## config.mk

```make
export PLATFORM = asap7
export DESIGN_NAME = icache_refill
export DESIGN_NICKNAME = d
export VERILOG_FILES = /design/src/rtl/icache_refill.sv
export SDC_FILE = /design/constraint.sdc
export NUM_CORES = 1
export LEC_CHECK = 0
export BUFFER_PORTS_ARGS = -buffer_cell BUFx2_ASAP7_75t_R
export CAP_MARGIN = 10
export CELL_PAD_IN_SITES_DETAIL_PLACEMENT = 0
export CELL_PAD_IN_SITES_GLOBAL_PLACEMENT = 1
export CORE_UTILIZATION = 37
export CORNER = TC
export DETAILED_ROUTE_END_ITERATION = 6
export PLACE_DENSITY_LB_ADDON = 0.1
export SYNTH_ARGS = -nofsm -noshare
export SYNTH_HDL_FRONTEND = slang
export SYNTH_SLANG_ARGS = --single-unit
export TNS_END_PERCENT = 50
```

## constraint.sdc

```tcl
# times in ps, capacitances in fF
create_clock -name clk -period 240 [get_ports clk]
set_clock_uncertainty 10 [all_clocks]
set_input_delay 36 -clock clk [delete_from_list [all_inputs] [get_ports clk]]
set_output_delay 36 -clock clk [all_outputs]
set_load 2 [all_outputs]
```

## src/rtl/icache_refill.sv

```systemverilog
// icache_refill: I-cache miss refill engine (line burst or single-word SUC).
// Define ICACHE_REFILL_CRIT_FIRST_EN for critical-word-first wrapping bursts.
module icache_refill #(
  parameter int offset_width = 2
) (
  input  logic                          clk,
  input  logic                          rstn,
  input  logic                          miss_valid,
  input  logic [31:0]                   miss_paddr,
  input  logic                          miss_SUC,
  output logic                          miss_ready,
  output logic                          mem_rd_req,
  output logic                          mem_rd_type,
  output logic [31:0]                   mem_rd_addr,
  input  logic                          mem_rd_ready,
  input  logic                          mem_ret_valid,
  input  logic                          mem_ret_last,
  input  logic [31:0]                   mem_ret_data,
  output logic                          refill_valid,
  output logic [31:0]                   refill_addr,
  output logic [32*(1<<offset_width)-1:0] refill_data,
  output logic                          refill_SUC,
  input  logic                          refill_ack,
  input  logic                          flush
);

  localparam int N  = 1 << offset_width;
  localparam int LW = 32 * N;

  typedef enum logic [1:0] {IDLE, REQ, RECV, DONE} state_e;

  state_e                  state_q, state_d;
  logic                    cancel_q, cancel_d;
  logic [offset_width-1:0] cnt_q, cnt_d;
  logic [offset_width-1:0] start_q, start_d;
  logic [31:0]             paddr_q, paddr_d;
  logic                    suc_q, suc_d;
  logic [LW-1:0]           data_q, data_d;
  logic                    req_q, req_d;
  logic                    type_q, type_d;
  logic [31:0]             raddr_q, raddr_d;
  logic                    valid_q, valid_d;

  logic [offset_width-1:0] miss_word;
  logic [offset_width-1:0] slot;
  logic [31:0]             word_addr;
  logic [31:0]             line_addr;
  logic [31:0]             line_start;
  logic [offset_width-1:0] line_first;

  assign miss_word = miss_paddr[offset_width+1:2];
  assign word_addr = {miss_paddr[31:2], 2'b00};
  assign line_addr = {miss_paddr[31:offset_width+2],
                      {(offset_width+2){1'b0}}};
  assign slot      = start_q + cnt_q;

`ifdef ICACHE_REFILL_CRIT_FIRST_EN
  assign line_start = word_addr;
  assign line_first = miss_word;
`else
  assign line_start = line_addr;
  assign line_first = '0;
`endif

  assign miss_ready   = (state_q == IDLE);
  assign mem_rd_req   = req_q;
  assign mem_rd_type  = type_q;
  assign mem_rd_addr  = raddr_q;
  assign refill_valid = valid_q;
  assign refill_addr  = paddr_q;
  assign refill_data  = data_q;
  assign refill_SUC   = suc_q;

  // next-state and registered-output computation
  always_comb begin
    state_d  = state_q;
    cancel_d = cancel_q;
    cnt_d    = cnt_q;
    start_d  = start_q;
    paddr_d  = paddr_q;
    suc_d    = suc_q;
    data_d   = data_q;
    req_d    = req_q;
    type_d   = type_q;
    raddr_d  = raddr_q;
    valid_d  = valid_q;
    unique case (state_q)
      IDLE: begin
        if (miss_valid) begin
          paddr_d  = miss_paddr;
          suc_d    = miss_SUC;
          cnt_d    = '0;
          cancel_d = 1'b0;
          req_d    = 1'b1;
          type_d   = ~miss_SUC;
          raddr_d  = miss_SUC ? word_addr : line_start;
          start_d  = miss_SUC ? miss_word : line_first;
          state_d  = REQ;
        end
      end
      REQ: begin
        if (flush) cancel_d = 1'b1;
        if (mem_rd_ready) begin
          req_d   = 1'b0;
          state_d = RECV;
        end
      end
      RECV: begin
        if (flush) cancel_d = 1'b1;
        if (mem_ret_valid) begin
          for (int i = 0; i < N; i++) begin
            if (slot == i[offset_width-1:0])
              data_d[32*i +: 32] = mem_ret_data;
          end
          cnt_d = cnt_q + 1'b1;
          if (mem_ret_last) begin
            if (cancel_q || flush) begin
              cancel_d = 1'b0;
              state_d  = IDLE;
            end else begin
              valid_d = 1'b1;
              state_d = DONE;
            end
          end
        end
      end
      DONE: begin
        if (flush || refill_ack) begin
          valid_d = 1'b0;
          state_d = IDLE;
        end
      end
      default: state_d = IDLE;
    endcase
  end

  // state and output registers, asynchronously cleared
  always_ff @(posedge clk or negedge rstn) begin
    if (!rstn) begin
      state_q  <= IDLE;
      cancel_q <= 1'b0;
      cnt_q    <= '0;
      start_q  <= '0;
      paddr_q  <= '0;
      suc_q    <= 1'b0;
      data_q   <= '0;
      req_q    <= 1'b0;
      type_q   <= 1'b0;
      raddr_q  <= '0;
      valid_q  <= 1'b0;
    end else begin
      state_q  <= state_d;
      cancel_q <= cancel_d;
      cnt_q    <= cnt_d;
      start_q  <= start_d;
      paddr_q  <= paddr_d;
      suc_q    <= suc_d;
      data_q   <= data_d;
      req_q    <= req_d;
      type_q   <= type_d;
      raddr_q  <= raddr_d;
      valid_q  <= valid_d;
    end
  end

endmodule

```

==> results of run 1 <==
[synthesized netlist by cell type (all sizes together)]
cell type | instances | area share (%)
AND2 | 34 | 2.6
AND3 | 68 | 5.2
AND4 | 2 | 0.19
AND5 | 1 | 0.10
AO21 | 105 | 8.8
AO32 | 1 | 0.10
BUF | 74 | 6.1
DFFASRHQN | 171 | 57
INV | 173 | 6.6
NAND2 | 70 | 5.3
NOR2 | 3 | 0.23
OA21 | 71 | 6.3
OA211 | 2 | 0.20
OAI21 | 1 | 0.10
OAI22 | 2 | 0.25
OR3 | 4 | 0.31
OR4 | 2 | 0.20
TIEHI | 1 | 0.038
TIELO | 1 | 0.038
XNOR2 | 4 | 0.57
XOR2 | 1 | 0.14
[layout make-up]
cell class / instances / area, sq um
inverters: 173 / 7.946
clock buffers: 25 / 4.564
clock inverters: 7 / 0.6707
repair buffers: 491 / 41.35
well taps: 128 / 3.732
multi-input cells: 371 / 36.45
fillers: 1760 / 136.2
flip-flops and latches: 171 / 64.82
tie cells: 173 / 7.567
[metal layers]
metal	part of all wire, %	wire, um
M7	0	0
M2	40	1207
M6	0	0
M4	9.7	295
M3	47	1428
M5	3.8	115
[worst reg2reg max path: cells and delay by family, from the launching register on]
kind	cells	stage delay [ps]
DFF	1	68
and+or+nand+nor	2	62
buffers and inverters	2	49
xor gates and xnor gates	1	44
AOI/OAI and AO/OA	1	23
[sequential cells by signal, indices dropped and copies added, names as in the netlist]
| signal | count |
|---|---|
| cancel_q | 1 |
| cnt_q | 2 |
| mem_rd_addr | 2 |
| mem_rd_req | 1 |
| mem_rd_type | 1 |
| refill_SUC | 1 |
| refill_addr | 31 |
| refill_data | 128 |
| refill_valid | 1 |
| start_q | 1 |
| state_q | 2 |
[worst paths after layout]
kind,slack (ps),cells after the start,start,end
setup / recovery,-35,6,mem_rd_addr[3],refill_data[97]
hold / removal,4,4,mem_ret_data[30],refill_data[62]
setup reg to reg,-35,6,mem_rd_addr[3],refill_data[97]
hold reg to reg,47,1,refill_SUC,refill_SUC
max in group asynchronous,139,5,rstn,refill_data[22]
min in group asynchronous,14,5,rstn,refill_addr[30]
[stage by stage]
stage | utilization, % | area, sq um
5_1_grt | 55.10 | 167.1
3_5_place_dp | 47.54 | 144.2
3_3_place_gp | 47.54 | 144.2
2_1_floorplan | - | 123.7
4_1_cts | 53.85 | 163.3
6_report | 55.10 | 167.1
[repair_timing]
action | 4_1_cts | 5_1_grt
hold buffers | 153 | 10
resized for setup | 49 | 103
setup buffers | 5 | 3
hold endpoints to repair | 322 | 14
gates cloned | 5 | 5
setup endpoints to repair | 149 | 252
pin swaps | 22 | 8
[power groups by stage]
stage	logic [W]	clock network (W)	registers [W]
3_5_place_dp	0.00222	0	0.00156
2_1_floorplan	0.00160	0	0.00154
4_1_cts	0.00238	0.000734	0.00154
6_report	0.00245	0.000725	0.00156
3_3_place_gp	0.00221	0	0.00157
5_1_grt	0.00257	0.000757	0.00158
[cell families after synthesis]
family	Yosys count	share of synthesized area, %
other cells	2	0.07637
simple gates	184	14.17
compound gates	182	15.77
flops	171	56.59
buf+inv	247	12.68
xor+xnor	5	0.7128
==> flow_metrics.env, run 1 <==
export IMPL_status="finished, violations left"
export IMPL_failed_checks="setup timing"
export IMPL_max_freq_mhz=3635
export IMPL_viasPerCell=5.943
export IMPL_mappedNetlistArea_sq_um=114.5
export IMPL_worstPathRequired_ps=295
export IMPL_grt_setup_unrepaired="true"
export IMPL_drive_gt1_share_pct=52.59
export IMPL_path_max_fanout=5
export IMPL_number_of_warnings_printed_during_yosys_synthesis=1
export IMPL_combinational_share_of_power_pct=51.8
export IMPL_crit_family="flip-flops"
export IMPL_detailedPlacementHpwl_mm=2.058
export IMPL_clock_sink_count=171
export IMPL_use_m4_pct=4.311
export IMPL_globalRouteOverflowTotal=0
export IMPL_total_leakage_power_nw=133.7
export IMPL_fp_dieW_um=19.59
export IMPL_post_synth_inst_count=791
export IMPL_power_density_cell_area_nw_per_um2=28340
export IMPL_timing_critical_path_from_type="register"
export IMPL_post_synthesis_area_per_instance_sq_um=0.1448
export IMPL_final_setup_tns_ps=-3537
export IMPL_numCtsBuffers=17
export IMPL_floorplan_core_area_sq_um=303.3
export IMPL_maxSlewHeadroom_pct=59.97
export IMPL_final_cell_mix="360 x BUFx2_ASAP7_75t_R, 171 x DFFASRHQNx1_ASAP7_75t_R, 171 x TIEHIx1_ASAP7_75t_R"
export IMPL_vdd_ir_drop_worst_mv=9.113
export IMPL_detail_route_wirelength_mm=3.047
export IMPL_groute_layer_m3_usage_pct=18.25
export IMPL_htree_levels=4
export IMPL_cp_slowest_cell="DFFASRHQNx1_ASAP7_75t_R"
export IMPL_placement_rows=64
export IMPL_clock_latency_ps=84
export IMPL_via_count_of_the_first_global_routing_pass=8709
export IMPL_layout_commonest_cell="BUFx2_ASAP7_75t_R"
export IMPL_whs_ps=3.751
export IMPL_tritoncts="done"
export IMPL_num_nets_final=1471
export IMPL_design_power_total_w=0.004736
export IMPL_detail_route_first_pass_iterations=3
export IMPL_drt_antenna_violating_nets=0
export IMPL_ys_types=27
export IMPL_setup_ws_ps=-35.08
export IMPL_ys_seq_elements=171
export IMPL_detail_route_iter0_violations=148
export IMPL_worstPathBufferInverterCount=2
export IMPL_worstHoldPathType="in -> reg"
export IMPL_period_minus_slack_ps=275.1
export IMPL_top_level_port_count=270
export IMPL_worst_ep_arrival_time_ps=330
export IMPL_cap_violations=0
export IMPL_hold_violations=0
export IMPL_antenna_cells_inserted=0
export IMPL_die_height_um=19.59
export IMPL_net_sw_share_pct=36.34
export IMPL_timing_final_max_slew_violations=0
export IMPL_non_filler_instance_count_after_layout=1539
export IMPL_netSwitchingPower_w=0.001721
export IMPL_crit_path_cell_trace="XNOR2x2, OR4x2, BUFx6f, BUFx12f, NAND2x2, OA21x2"
export IMPL_grt_start_max_net_pins=27
export IMPL_floorplan_initialDensity_pct=37.77
export IMPL_m2_usage_pct=21.47
export IMPL_pwr_share_clk_pct=15.3
export IMPL_grt_first_pass_wirelength_mm=4.565
export IMPL_worstSetupPathType="reg -> reg"
export IMPL_internal_power_w=0.003015
export IMPL_cts_root_buffer_cell="BUFx4_ASAP7_75t_R"
export IMPL_worstSetupEndpointType="register"
export IMPL_placedCellCount=1326
export IMPL_setup_viol=135
export IMPL_pwr_share_seq_pct=32.9
export IMPL_cp_slowest_stage_delay_ps=68
export IMPL_drc_errors=0
export IMPL_maximum_count_of_clock_buffers_along_a_single_path=2
export IMPL_overall_routing_resource_usage_pct=9.464
export IMPL_syn2layout_area_growth_pct=45.89
export IMPL_final_min_period_over_clock_period_pct=114.6
export IMPL_worst_slew_pin_slew_ps=128.1
export IMPL_total_die_area_sq_um=383.9
export IMPL_gr_max_usage_layer="M2"
export IMPL_synth_sequential_area_ratio_pct=56.59
export IMPL_routed_via_count=9147
export IMPL_place_port_buffers=267
export IMPL_avgRoutedWirePerCell_um=1.980
export IMPL_gpl_final_weighted_congestion=0.5484
export IMPL_worst_setup_hold_path_clk_slew_ps=19
export IMPL_placement_setup_worst_slack_ps=-24.80
No activity file was read; power rests on OpenSTA's default activity.
==> run 2: changes to the inputs <==
--- a/config.mk
+++ b/config.mk
@@ -11,5 +11,6 @@
 export CELL_PAD_IN_SITES_GLOBAL_PLACEMENT = 1
-export CORE_UTILIZATION = 37
+export CORE_UTILIZATION = 41
 export CORNER = TC
 export DETAILED_ROUTE_END_ITERATION = 6
+export HOLD_SLACK_MARGIN = 3.0
 export PLACE_DENSITY_LB_ADDON = 0.1
==> constraint.sdc (replaced) <==
# times in ps, capacitances in fF
create_clock -name clk -period 280 [get_ports clk]
set_clock_uncertainty 10 [all_clocks]
set_input_delay 42 -clock clk [delete_from_list [all_inputs] [get_ports clk]]
set_output_delay 42 -clock clk [all_outputs]
set_load 5 [all_outputs]
==> run 2 against run 1 <==
Effect of this change:
- sequential power down 16%
- largest power group unchanged
- wire length is 8.1% lower
- the run now ends clean
- combinational power is 5% lower
- register-to-register slack improved by 38 ps
- sequential cell count did not move
- clock power shrank 19%
- via count is 1.2% lower
- maximum frequency decreased by 0.58%
- critical path depth is 1 lower
==> flow_metrics.env, run 2 (synthesis results as in run 1) <==
export IMPL_floorplan_initialDensity_pct=41.68
export IMPL_finish_utilization_pct=57.85
export IMPL_worstPathRequired_ps=335
export IMPL_setup_viol=0
export IMPL_status="completed"
export IMPL_cap_violations=0
export IMPL_viasPerCell=6.037
export IMPL_timing_final_max_slew_violations=0
export IMPL_netSwitchingPower_w=0.001848
export IMPL_cp_slowest_cell="DFFASRHQNx1_ASAP7_75t_R"
export IMPL_net_sw_share_pct=43.79
export IMPL_hold_violations=0
export IMPL_detail_route_wirelength_mm=2.801
export IMPL_power_density_cell_area_nw_per_um2=26550
export IMPL_antenna_cells_inserted=0
export IMPL_maxSlewHeadroom_pct=53.94
export IMPL_placed_area_sq_um=141.6
export IMPL_combinational_share_of_power_pct=55.0
export IMPL_top_level_port_count=270
export IMPL_htree_levels=4
export IMPL_worstSetupEndpointType="register"
export IMPL_placement_rows=61
export IMPL_pwr_share_seq_pct=31.1
export IMPL_floorplan_core_area_sq_um=274.8
export IMPL_path_max_fanout=42
export IMPL_detailedPlacementHpwl_mm=1.911
export IMPL_grt_setup_unrepaired="false"
export IMPL_place_port_buffers=267
export IMPL_period_minus_slack_ps=276.7
export IMPL_clock_sink_count=171
export IMPL_vdd_ir_drop_worst_mv=11.51
export IMPL_cp_slowest_stage_delay_ps=70
export IMPL_maximum_count_of_clock_buffers_along_a_single_path=2
export IMPL_avgRoutedWirePerCell_um=1.871
export IMPL_num_nets_final=1437
export IMPL_timing_critical_path_from_type="register"
export IMPL_final_cell_mix="423 x BUFx2_ASAP7_75t_R, 173 x INVx1_ASAP7_75t_R, 171 x DFFASRHQNx1_ASAP7_75t_R, 171 x TIEHIx1_ASAP7_75t_R, 71 x OA21x2_ASAP7_75t_R"
export IMPL_worst_setup_hold_path_clk_slew_ps=18
export IMPL_overall_routing_resource_usage_pct=9.737
export IMPL_total_leakage_power_nw=115.9
export IMPL_total_die_area_sq_um=350.2
export IMPL_final_setup_tns_ps=0
export IMPL_drt_antenna_violating_nets=0
export IMPL_pwr_share_clk_pct=13.9
export IMPL_routed_via_count=9038
export IMPL_tritoncts="done"
export IMPL_drive_gt1_share_pct=48.07
export IMPL_worstHoldPathType="in -> reg"
export IMPL_layout_commonest_cell="BUFx2_ASAP7_75t_R"
export IMPL_drc_errors=0
export IMPL_crit_family="simple AND/OR/NAND/NOR gates"
export IMPL_numCtsBuffers=17
export IMPL_syn2layout_area_growth_pct=38.80
export IMPL_cts_root_buffer_cell="BUFx4_ASAP7_75t_R"
export IMPL_gpl_final_weighted_congestion=0.5430
export IMPL_worst_ep_arrival_time_ps=332
export IMPL_worstPathBufferInverterCount=1
export IMPL_detail_route_first_pass_iterations=4
export IMPL_grt_first_pass_wirelength_mm=4.330
export IMPL_largest_register_ffs=128
export IMPL_grt_start_max_net_pins=43
export IMPL_globalRouteOverflowTotal=0
export IMPL_crit_path_cell_trace="XNOR2x1, AND4x2, BUFx12f, AND3x1, AO21x2"
export IMPL_final_area_sq_um=159.0
export IMPL_fp_dieW_um=18.71
export IMPL_clock_latency_ps=84
export IMPL_via_count_of_the_first_global_routing_pass=8457
export IMPL_worstSetupPathType="reg -> reg"
export IMPL_worst_slew_pin_slew_ps=147.4
export IMPL_internal_power_w=0.002372
export IMPL_max_freq_mhz=3614
export IMPL_detail_route_iter0_violations=171
export IMPL_die_height_um=18.71
export IMPL_final_min_period_over_clock_period_pct=98.82
## run 2: cell count changes in the layout (fill, tap and decap cells not counted), sizes merged
cell and change:
BUF -41, CKINVDC +3, INV +2
## run 2: layer usage
metal | share of wire [%] | GRT usage (%) | vias up | wire, um
M3 | 46 | 18.71 | 596 | 1285
M6 | 0 | 0 | 0 | 0
M7 | 0 | 0 | - | 0
M2 | 38 | 22.31 | 4899 | 1066
M5 | 5.0 | 3.335 | 0 | 140
M1 | - | - | 3375 | -
M4 | 11 | 3.928 | 168 | 309
## run 2: stage by stage
step	hold WS, ps	power [W]	setup slack, ps	std cells
finish	6.661	0.004221	3.309	1497
global route	3.279	0.004364	0.9102	1497
CTS	3.643	0.004243	0.7048	1491
detailed placement	47.69	0.003606	11.90	1306
global placement	47.13	0.003597	13.64	1306
floorplan	10.84	0.003086	8.323	962
## run 2: power by group through the flow
stage	Combinational, W	Clock [W]	Sequential (W)
floorplan	0.00177	0	0.00131
global placement	0.00226	0	0.00133
detailed placement	0.00227	0	0.00133
CTS	0.00233	0.000593	0.00132
global route	0.00242	0.000614	0.00133
finish	0.00232	0.000587	0.00131
## run 2: path summary, 6_finish.rpt
path | start | to | slack, ps | cells past startpoint
worst max-delay path | start_q[0] | refill_data[4] | 3 | 5
worst min-delay path | mem_ret_data[28] | refill_data[60] | 7 | 4
worst max register to register | start_q[0] | refill_data[4] | 3 | 5
worst min register to register | refill_SUC | refill_SUC | 48 | 1
max in group asynchronous | rstn | refill_data[87] | 181 | 4
min in group asynchronous | rstn | refill_data[125] | 11 | 4
## run 2: what timing repair did
item	in CTS	in global routing
gates resized for setup	1	4
setup buffers	3	2
cloned	0	0
pin swaps	0	0
hold buffers	152	5
hold endpoints to repair	202	8
setup endpoints to repair	1	71
## run 2: cell type report
cell class	instances	area [sq um]
Clock buffer	18	3.441
Clock inverter	12	1.968
Fill cell	1583	115.8
Inverter	173	7.567
Multi-Input combinational cell	371	35.11
Sequential cell	171	64.82
Tap cell	122	3.558
Tie cell	173	7.567
Timing Repair Buffer	457	34.95
## run 2: worst register-to-register path, stage by stage (launching register included)
cell	delay [ps]
DFFASRHQNx1_ASAP7_75t_R	70
XNOR2x1_ASAP7_75t_R	33
AND4x2_ASAP7_75t_R	53
BUFx12f_ASAP7_75t_R	31
AND3x1_ASAP7_75t_R	44
AO21x2_ASAP7_75t_R	17
==> run 3: changes to the inputs <==
Clock period 280 ps to 309 ps, I/O delays scaled along.
==> run 3 against run 2 <==
Effect of this change:
- non-clock buffer count increased by 2
- sequential power decreased by 9%
- utilization about the same
- via count decreased by 1.0%
- clock power decreased by 4.1%
- combinational power decreased by 11%
- power decreased by 9.3%
- final area about the same
- final cell count increased by 0.27%
- critical path type is now reg -> out
- critical endpoint is now miss_ready
- highest routed layer is now M6
==> flow_metrics.env, run 3 (synthesis results as in run 1) <==
export IMPL_timing_final_max_slew_violations=0
export IMPL_power_density_cell_area_nw_per_um2=24070
export IMPL_status="completed"
export IMPL_multiInputGateArea_sq_um=35.11
export IMPL_cts_resized=0
export IMPL_timing_reg2reg_setup_slack_ps=20
export IMPL_rr_worst_depth=5
export IMPL_cts_root_buffer_cell="BUFx4_ASAP7_75t_R"
export IMPL_antenna_cells_inserted=0
export IMPL_detailedPlacementHpwl_mm=1.903
export IMPL_crit_path_cell_trace="BUFx3, AND2x2, BUFx2"
export IMPL_tritoncts="done"
export IMPL_pwr_share_clk_pct=14.7
export IMPL_holdCritStartpoint="mem_ret_data[31]"
export IMPL_placed_area_sq_um=140.9
export IMPL_floorplan_core_area_sq_um=274.8
export IMPL_placement_rows=61
export IMPL_cap_violations=0
export IMPL_worst_ep_arrival_time_ps=239
export IMPL_worstPathRequired_ps=253
export IMPL_final_area_sq_um=158.9
export IMPL_fillCellCount=1594
export IMPL_maxSlewHeadroom_pct=60.47
export IMPL_drt_antenna_violating_nets=0
export IMPL_detail_route_iter0_violations=237
export IMPL_timing_critical_path_from_type="register"
export IMPL_final_setup_tns_ps=0
export IMPL_worstSetupEndpointType="output pin"
export IMPL_viasPerCell=5.959
export IMPL_htree_levels=4
export IMPL_grt_start_max_net_pins=69
export IMPL_hold_violations=0
export IMPL_whs_ps=7.270
export IMPL_worst_slew_pin_slew_ps=126.5
export IMPL_num_nets_final=1439
export IMPL_clock_latency_ps=85
export IMPL_grt_setup_unrepaired="false"
export IMPL_setup_viol=0
export IMPL_clock_sink_count=171
export IMPL_place_port_buffers=267
export IMPL_rr_startpoint="mem_rd_addr[3]"
export IMPL_globalRouteOverflowTotal=0
export IMPL_grt_first_pass_wirelength_mm=4.357
export IMPL_detail_route_wirelength_mm=2.812
export IMPL_net_sw_share_pct=43.68
export IMPL_path_max_fanout=7
export IMPL_top_level_port_count=270
export IMPL_die_height_um=18.71
export IMPL_overall_routing_resource_usage_pct=9.845
export IMPL_crit_path_start="state_q[1]"
export IMPL_detail_route_first_pass_iterations=4
export IMPL_final_cell_mix="432 x BUFx2_ASAP7_75t_R, 173 x INVx1_ASAP7_75t_R, 171 x DFFASRHQNx1_ASAP7_75t_R, 171 x TIEHIx1_ASAP7_75t_R, 71 x OA21x2_ASAP7_75t_R"
export IMPL_max_freq_mhz=3388
export IMPL_via_count_of_the_first_global_routing_pass=8492
export IMPL_area_sequential_sq_um=64.82
export IMPL_total_leakage_power_nw=114.7
export IMPL_combinational_share_of_power_pct=54.2
export IMPL_finish_utilization_pct=57.83
export IMPL_netSwitchingPower_w=0.001671
export IMPL_non_filler_instance_count_after_layout=1501
export IMPL_numCtsBuffers=17
export IMPL_internal_power_w=0.002155
export IMPL_layout_commonest_cell="BUFx2_ASAP7_75t_R"
export IMPL_fp_dieW_um=18.71
export IMPL_placedCellCount=1302
export IMPL_avgRoutedWirePerCell_um=1.873
export IMPL_largest_register_ffs=128
export IMPL_drive_gt1_share_pct=48.22
export IMPL_gpl_final_weighted_congestion=0.5447
export IMPL_routed_via_count=8944
export IMPL_final_min_period_over_clock_period_pct=95.51
export IMPL_vdd_ir_drop_worst_mv=12.05
export IMPL_drc_errors=0
export IMPL_total_die_area_sq_um=350.2
export IMPL_pwr_share_seq_pct=31.1
export IMPL_maximum_count_of_clock_buffers_along_a_single_path=2
export IMPL_worst_setup_hold_path_clk_slew_ps=18
export IMPL_syn2layout_area_growth_pct=38.76
export IMPL_cp_endpoint="miss_ready"
export IMPL_floorplan_initialDensity_pct=41.68
export IMPL_rr_endpoint="refill_data[97]"
export IMPL_cp_slowest_cell="DFFASRHQNx1_ASAP7_75t_R"
export IMPL_worstSetupPathType="reg -> out"
export IMPL_cp_slowest_stage_delay_ps=67
export IMPL_worstHoldPathType="in -> reg"
export IMPL_period_minus_slack_ps=295.1
## run 3: how the worst min path moves through the flow
stage	end	slack [ps]	cells past startpoint
finish	refill_data[95]	7	4
global route	refill_data[126]	3	4
CTS	refill_data[22]	3	4
detailed placement	refill_SUC	48	1
global placement	refill_SUC	48	1
floorplan	cancel_q	15	0
## run 3: per-layer routing
layer / global-route usage (%) / wire, um
M4: 4.571 / 318
M5: 3.323 / 142
M2: 22.57 / 1076
M7: 0 / 0
M6: 0 / 2
M3: 18.48 / 1272
## run 3: through the flow
stage,total power [W],worst slack (ps)
4_1_cts,0.003848,10.84
3_3_place_gp,0.003242,30.98
6_report,0.003826,13.86
5_1_grt,0.003953,2.670
3_5_place_dp,0.003247,30.17
2_1_floorplan,0.002797,37.32
## run 3: what timing repair did
item                                    CTS  global route
hold buffers                            161             5
setup buffers                             1             0
endpoints found under the hold margin   194             7
endpoints found under the setup margin    1             0
## run 3: area by class of cell
class,instances,share of cell area [%]
Clock inverter,12,1.183
Multi-Input combinational cell,371,22.09
Inverter,173,4.761
Tap cell,122,2.238
Tie cell,173,4.761
Sequential cell,171,40.79
Clock buffer,20,2.468
Timing Repair Buffer,459,21.71
## run 3: power groups by stage
stage / Sequential [W] / Combinational [W] / Clock (W)
3_3_place_gp: 0.00121 / 0.00203 / 0
5_1_grt: 0.00121 / 0.00216 / 0.000586
2_1_floorplan: 0.00119 / 0.00161 / 0
6_report: 0.00119 / 0.00207 / 0.000563
4_1_cts: 0.00119 / 0.00209 / 0.000568
3_5_place_dp: 0.00121 / 0.00204 / 0
## run 3: worst max-delay path, delay by kind of cell, from the launching register on
kind / cells / cell delay [ps]
buffers and inverters: 2 / 60
flip-flops: 1 / 67
AND/OR/NAND/NOR: 1 / 25
